File: config.mk
export PLATFORM = asap7
export DESIGN_NAME = imem_loader
export DESIGN_NICKNAME = d
export VERILOG_FILES = /design/src/rtl/riscv_pkg.sv /design/src/rtl/imem_loader.sv
export SDC_FILE = /design/constraint.sdc
export NUM_CORES = 1
export LEC_CHECK = 0
export ABC_CLOCK_PERIOD_IN_PS = 830
export BUFFER_PORTS_ARGS = -buffer_cell BUFx2_ASAP7_75t_R
export CORE_ASPECT_RATIO = 1.25
export CORE_MARGIN = 1
export CORE_UTILIZATION = 55
export CORNER = WC
export CTS_BUF_LIST = BUFx4_ASAP7_75t_R BUFx8_ASAP7_75t_R BUFx16f_ASAP7_75t_R
export DETAILED_ROUTE_END_ITERATION = 10
export PLACE_DENSITY = 0.85
export SLEW_MARGIN = 0
export SYNTH_ARGS = -nofsm -noshare
export SYNTH_HDL_FRONTEND = slang
export SYNTH_SLANG_ARGS = --single-unit
File: constraint.sdc
# times in ps, capacitances in fF
create_clock -name clk -period 830 [get_ports clk]
set_input_delay 166 -clock clk [delete_from_list [all_inputs] [get_ports clk]]
set_output_delay 166 -clock clk [all_outputs]
set_load 2 [all_outputs]
File: src/rtl/riscv_pkg.sv
// Shared definitions for the instruction-memory loader: state encoding and
// default memory geometry.
package riscv_pkg;

   // Default instruction memory size in 32-bit words and its word-address width.
   localparam int IMEM_DEPTH  = 1024;
   localparam int IMEM_ADDR_W = 10;

   // Program loader FSM states.
   typedef enum logic [2:0] {
      LDR_IDLE   = 3'd0,
      LDR_LOAD   = 3'd1,
      LDR_COMMIT = 3'd2,
      LDR_DONE   = 3'd3,
      LDR_ERROR  = 3'd4
   } ldr_state_e;

endpackage : riscv_pkg

File: src/rtl/imem_loader.sv
// Instruction memory loader: streams a program from a valid/ready source into
// IMEM. The core is held in reset until the last word has been written.
// Each accepted beat becomes exactly one registered write on the following
// cycle. A program longer than DEPTH words ends in ERROR with overflow set.
module imem_loader
   import riscv_pkg::*;
#(
   parameter int DEPTH  = IMEM_DEPTH,
   parameter int ADDR_W = IMEM_ADDR_W
) (
   input  logic              clk,
   input  logic              rst,
   input  logic              start,
   input  logic              in_valid,
   input  logic [31:0]       in_data,
   input  logic              in_last,
   output logic              in_ready,
   output logic              mem_we,
   output logic [ADDR_W-1:0] mem_addr,
   output logic [31:0]       mem_wd,
   output logic              cpu_rst,
   output logic              busy,
   output logic              done,
   output logic              overflow,
   output logic [ADDR_W:0]   word_count
);

   // Index of the final IMEM word; a non-last beat here overflows the memory.
   localparam logic [ADDR_W:0] LAST_IDX = (ADDR_W+1)'(DEPTH - 1);
   localparam logic [ADDR_W:0] WC_ONE   = (ADDR_W+1)'(1);

   ldr_state_e        state_q, state_d;
   logic [ADDR_W:0]   word_count_q, word_count_d;
   logic              overflow_q, overflow_d;
   logic              mem_we_q, mem_we_d;
   logic [ADDR_W-1:0] mem_addr_q, mem_addr_d;
   logic [31:0]       mem_wd_q, mem_wd_d;
   logic              cpu_rst_q, cpu_rst_d;
   logic              busy_q, busy_d;
   logic              done_q, done_d;
   logic              accept_s;

   // Ready is a pure decode of the current state so the source sees it early.
   assign in_ready = (state_q == LDR_LOAD);
   assign accept_s = in_valid && in_ready;

   // Next-state, write-issue and status computation.
   always_comb begin
      state_d      = state_q;
      word_count_d = word_count_q;
      overflow_d   = overflow_q;
      mem_we_d     = 1'b0;
      mem_addr_d   = mem_addr_q;
      mem_wd_d     = mem_wd_q;
      case (state_q)
         LDR_IDLE, LDR_DONE, LDR_ERROR: begin
            if (start) begin
               state_d      = LDR_LOAD;
               word_count_d = '0;
               overflow_d   = 1'b0;
            end else begin
               state_d = state_q;
            end
         end
         LDR_LOAD: begin
            if (accept_s) begin
               mem_we_d     = 1'b1;
               mem_addr_d   = word_count_q[ADDR_W-1:0];
               mem_wd_d     = in_data;
               word_count_d = word_count_q + WC_ONE;
               if (in_last) begin
                  state_d = LDR_COMMIT;
               end else if (word_count_q == LAST_IDX) begin
                  state_d    = LDR_ERROR;
                  overflow_d = 1'b1;
               end else begin
                  state_d = LDR_LOAD;
               end
            end else begin
               state_d = LDR_LOAD;
            end
         end
         LDR_COMMIT: begin
            state_d = LDR_DONE;
         end
         default: begin
            state_d = LDR_IDLE;
         end
      endcase
      cpu_rst_d = (state_d != LDR_DONE);
      busy_d    = (state_d == LDR_LOAD) || (state_d == LDR_COMMIT);
      done_d    = (state_d == LDR_DONE);
   end

   // State and registered outputs; reset also drops any write still pending.
   always_ff @(posedge clk) begin
      if (rst) begin
         state_q      <= LDR_IDLE;
         word_count_q <= '0;
         overflow_q   <= 1'b0;
         mem_we_q     <= 1'b0;
         mem_addr_q   <= '0;
         mem_wd_q     <= 32'h0000_0000;
         cpu_rst_q    <= 1'b1;
         busy_q       <= 1'b0;
         done_q       <= 1'b0;
      end else begin
         state_q      <= state_d;
         word_count_q <= word_count_d;
         overflow_q   <= overflow_d;
         mem_we_q     <= mem_we_d;
         mem_addr_q   <= mem_addr_d;
         mem_wd_q     <= mem_wd_d;
         cpu_rst_q    <= cpu_rst_d;
         busy_q       <= busy_d;
         done_q       <= done_d;
      end
   end

   assign mem_we     = mem_we_q;
   assign mem_addr   = mem_addr_q;
   assign mem_wd     = mem_wd_q;
   assign cpu_rst    = cpu_rst_q;
   assign busy       = busy_q;
   assign done       = done_q;
   assign overflow   = overflow_q;
   assign word_count = word_count_q;

endmodule : imem_loader

# ---- After elaboration in Yosys (flattened, before gate mapping)
# Cells that the tools add are included.
dict set report op_classes {
  n_addsub 1
  eq_ne 13
  mux 14
  bitwise_logic 1
  n_reduce_logical 9
}
# cell n
set ops {}
lappend ops {{11-bit 2-to-1 mux} 2}
lappend ops {{11-bit case mux with 2 select lines} 1}
lappend ops {{3-bit by 2-bit equality test with 1-bit output (second input constant)} 4}
lappend ops {{3-bit 2-to-1 mux} 4}
lappend ops {{11-bit by 1-bit adder with 11-bit output (second input constant)} 1}
lappend ops {{11-bit by 10-bit equality test with 1-bit output (second input constant)} 1}
lappend ops {{3-bit case mux with 3 select lines} 1}
lappend ops {{3-bit by 1-bit equality test with 1-bit output (second input constant)} 2}
lappend ops {{1-bit 2-to-1 mux} 5}
lappend ops {{5-bit AND reduction} 1}
lappend ops {{2-bit by 1-bit != test with 1-bit output (second input constant)} 2}
lappend ops {{2-bit != test (second input constant)} 2}
lappend ops {{3-bit equality test (second input constant)} 1}
lappend ops {{3-bit zero test} 1}
lappend ops {{3-bit by 2-bit != test with 1-bit output (second input constant)} 1}
lappend ops {{3-bit AND reduction} 1}
lappend ops {{3-bit OR reduction} 1}
lappend ops {{1-bit case mux with 2 select lines} 1}
lappend ops {{2-bit AND reduction} 1}
lappend ops {{2-bit nonzero test} 1}
lappend ops {{2-bit OR reduction} 1}
lappend ops {{1-bit logical AND} 1}
lappend ops {{1-bit logical OR} 1}
lappend ops {{1-bit NOT} 1}
dict set report totals {
  regBits 61
  in_bits 37
  out_inout_bits 59
  word_cells 47
}

# ---- Depth between registers and ports, before layout
dict set report logic_depth {
  word_depth 7
  mapped_depth 8
  ltp_nobuf 5
}

# ---- Worst setup path before layout
# OpenSTA, ideal clock, no wires.
dict set report synth_timing {
  path_kind {input to register}
  from {in in_valid}
  to {reg word_count_q[9] (netlist: word_count[9])}
  setup_ps 29.9
  arrival_time_ps 444.6
  required_time_ps 800.1
  setup_slack_ps 355.4
  cell_stages 8
  n_path_buf 3
  cell_sequence {AND2x2 > AND3x1 > BUFx2 > BUFx2 > BUFx2 > OAI21x1 > AO21x1 > AOI21x1}
}
dict set report synth_between {
  elab_chain_cells 3
}
# item line
set synth_rtl {}
lappend synth_rtl {{start, declared} imem_loader.sv:14} ;# input logic in_valid,
lappend synth_rtl {{1-bit logical AND} imem_loader.sv:45} ;# assign accept_s = in_valid && in_ready;
lappend synth_rtl {{2-bit by 1-bit != test with 1-bit output (no source line)} --}
lappend synth_rtl {{3-bit AND reduction (no source line)} --}
lappend synth_rtl {{end signal, assigned} imem_loader.sv:109} ;# word_count_q <= word_count_d;
lappend synth_rtl {{end, declared} imem_loader.sv:33} ;# logic [ADDR_W:0] word_count_q, word_count_d;
# Every way passes these cells.
# A chain may end at the register's enable or synchronous reset.

# ---- Worst setup path in the final report
dict set report layout_timing {
  from {reg state_q[0]}
  to {out in_ready}
}
dict set report layout_between {
  elab_chain_cells 1
}
# item line
set layout_rtl {}
lappend layout_rtl {{start, declared} imem_loader.sv:32} ;# ldr_state_e state_q, state_d;
lappend layout_rtl {{start signal, assigned} imem_loader.sv:108} ;# state_q <= state_d;
lappend layout_rtl {{3-bit by 1-bit equality test with 1-bit output} imem_loader.sv:44} ;# assign in_ready = (state_q == LDR_LOAD);
lappend layout_rtl {{end, declared} imem_loader.sv:17} ;# output logic in_ready,
# Every way passes these cells.

==> impl_metrics.tcl <==
set metrics [dict create \
    cap_violations 0 \
    yosys_warnings 1 \
    critPathMaxStageDelay_ps 99 \
    cts_setup_buffers 0 \
    grt_max_degree 56 \
    end_kind "primary output" \
    fin_crit_ps 501 \
    postRouteAntennaNets 0 \
    hold_viol_final 0 \
    synth_area_um2 40.6 \
    critPathMaxFanout 6 \
    die_area_um2 112 \
    hold_class "flip-flop to flip-flop" \
    grt_pass1_vias 2757 \
    ios 96 \
    worstMarginPinSlew_ps 214 \
    area_delta_synth_final_pct 15.0 \
    num_rows 35 \
    syn_avg_cell_area_um2 0.120 \
    cts_buffer_depth 2 \
    gp_congestion 0.516 \
    port_buffers 95 \
    gr-total-overflow 0 \
    cts_tree "built" \
    clock_skew_ps 5.41 \
    synth-xor-area-share_pct 0 \
    layout_commonest_cell "BUFx2" \
    power_density_mw_per_mm2 3430 \
    cp_slowest_cell "DFFHQNx1" \
    hpwl_um 521 \
    irDropWorstVdd_mv 0.813 \
    start_kind "flip-flop" \
    pre_cts_ws_ps 319 \
    cts_num_sinks 61 \
    num_vias 2784 \
    synthAdderAreaFrac_pct 0 \
    start_util_pct 56.4 \
    synth_cell_types 22 \
    die_h_um 11.6 \
    cts_resized 0 \
    setup_viol 0 \
    cts_root_buf "BUFx4" \
    max_freq_ghz 2.00 \
    nets 418 \
    drtIter0Drc 34 \
    ys_seq_area_share_pct 43.9 \
    fin_util_pct 64.8 \
    routed_wl_um 710 \
    synth_area_leaders "DFFHQNx1 (44%), OA211x2 (14%), BUFx2 (12%)" \
    die_x_um 9.68 \
    grt_pass1_wl_um 1160 \
    routedWlPerCell_um 1.56 \
    synth-simple-area-share_pct 16.4 \
    critPathRequiredTime_ps 664 \
    path_class "flip-flop to primary output" \
    syn_inst 339 \
    clk_pin_slew_worst_paths_ps 30 \
    drt_first_pass_iters 3 \
    power_leakage_nw 632 \
    rsz0062_at_grt "false" \
    drc 0 \
    yosys.area.top_type "DFFHQNx1" \
    diodes 0 \
    final_cell_mix "BUFx2 (96), INVx1 (63), DFFHQNx1 (61), OA211x2 (50), OR2x2 (35)" \
    clk_latency_ps 88 \
    nFillCells 374 \
    worst_slack_ps 329 \
    grtUsageTotal_pct 8.08 \
    multi_input_area_um2 15.1 \
    stdcell_count 455 \
    ctsHoldBuffers 0 \
    maxSlewHeadroom_pct 33.1 \
    synth_seq_cells 61 \
    synth_comb_area_leader "compound AO/OA/AOI/OAI gates" \
    outcome "completed" \
    core-area_um2 72.0 \
    routed_via_density 6.12 \
    yosys.area.top_type_share_pct 43.9 \
    fin_crit_sh_pct 60.4 \
    cp.arrival_ps 335 \
    h-tree-depth 3 \
    slew_viol_final 0 \
    seq_area_um2 17.8 \
    dpl.cell_count 440 \
    setup_tns_ps 0 \
    syn_nets 376 \
    cp_cell_sequence "INVx1, AND3x1, BUFx2" \
    synth-compound-area-share_pct 20.9 \
    drive_above_1_share_pct 54.0 \
    total_power_w 0.000160 \
    cts_buffers 9 \
]
## area by class of cell
| type | instances | share of cell area, % |
|---|---|---|
| Sequential cell | 61 | 38.1 |
| Multi-Input combinational cell | 148 | 32.4 |
| Timing Repair Buffer | 97 | 15.2 |
| Inverter | 64 | 6.04 |
| Tap cell | 70 | 4.38 |
| Clock buffer | 12 | 3.41 |
| Clock inverter | 3 | 0.407 |
## stage by stage
stage | instance area (µm²) | hold slack (ps)
CTS | 46.6 | 78.1
global placement | 44.8 | 77.1
floorplan | 40.6 | 74.7
detailed placement | 44.8 | 77.4
global route | 46.6 | 82.2
finish | 46.6 | 78.2
## path summary, 6_finish.rpt
| kind | depth (start not counted) | end | start | slack [ps] |
|---|---|---|---|---|
| max | 3 | in_ready | state_q[0] | 329 |
| min | 1 | overflow | overflow | 78 |
| max reg2reg | 5 | state_q[2] | word_count[2] | 359 |
| min reg2reg | 1 | overflow | overflow | 78 |
## state kept, by name, summed over array words and instances (netlist names)
name,flops
cpu_rst,1
overflow,1
done,1
mem_addr,10
mem_we,1
mem_wd,32
word_count,11
busy,1
state_q,3
## cell usage after synthesis
cell type and count:
BUFx2 65, INVx1 64, BUFx4f 1, DFFHQNx1 61
AOI21x1 3, AND3x1 4, AND2x2 6, OAI21x1 9
NAND2x2 1, AO21x1 10, OA21x2 2, OR3x2 1
OR4x1 4, OR5x1 1, OR3x1 5, AOI211x1 1
OR2x2 35, NOR2x1 2, AND4x1 1, OA211x2 50
NOR3x1 1, NAND2x1 12
## cells by family after synthesis
| kind of cell | Yosys count |
|---|---|
| AOI/OAI and AO/OA | 75 |
| buffers and inverters | 130 |
| DFF | 61 |
| and+or+nand+nor | 73 |
## metal layers
layer | up-vias | GRT usage [%] | routed length, µm
M1 | 1123 | - | -
M2 | 1409 | 16.2 | 238
M3 | 181 | 15.3 | 327
M4 | 71 | 3.72 | 81
M5 | 0 | 4.78 | 61
M6 | 0 | 0 | 0
M7 | - | 0 | 0
## worst max-delay path, delay by kind of cell (launching register included)
kind | cells | cell delay [ps]
flops | 1 | 99
buf+inv | 2 | 88
simple gates | 1 | 60
## power by group
part / total, W / switching [W] / internal [W]
clock: 0.0000529 / 0.0000241 / 0.0000287
sequential: 0.0000767 / 0.00000145 / 0.0000751
combinational: 0.0000304 / 0.0000140 / 0.0000159
total: 0.000160 / 0.0000396 / 0.000120
No activity file was read; power rests on OpenSTA's default activity.
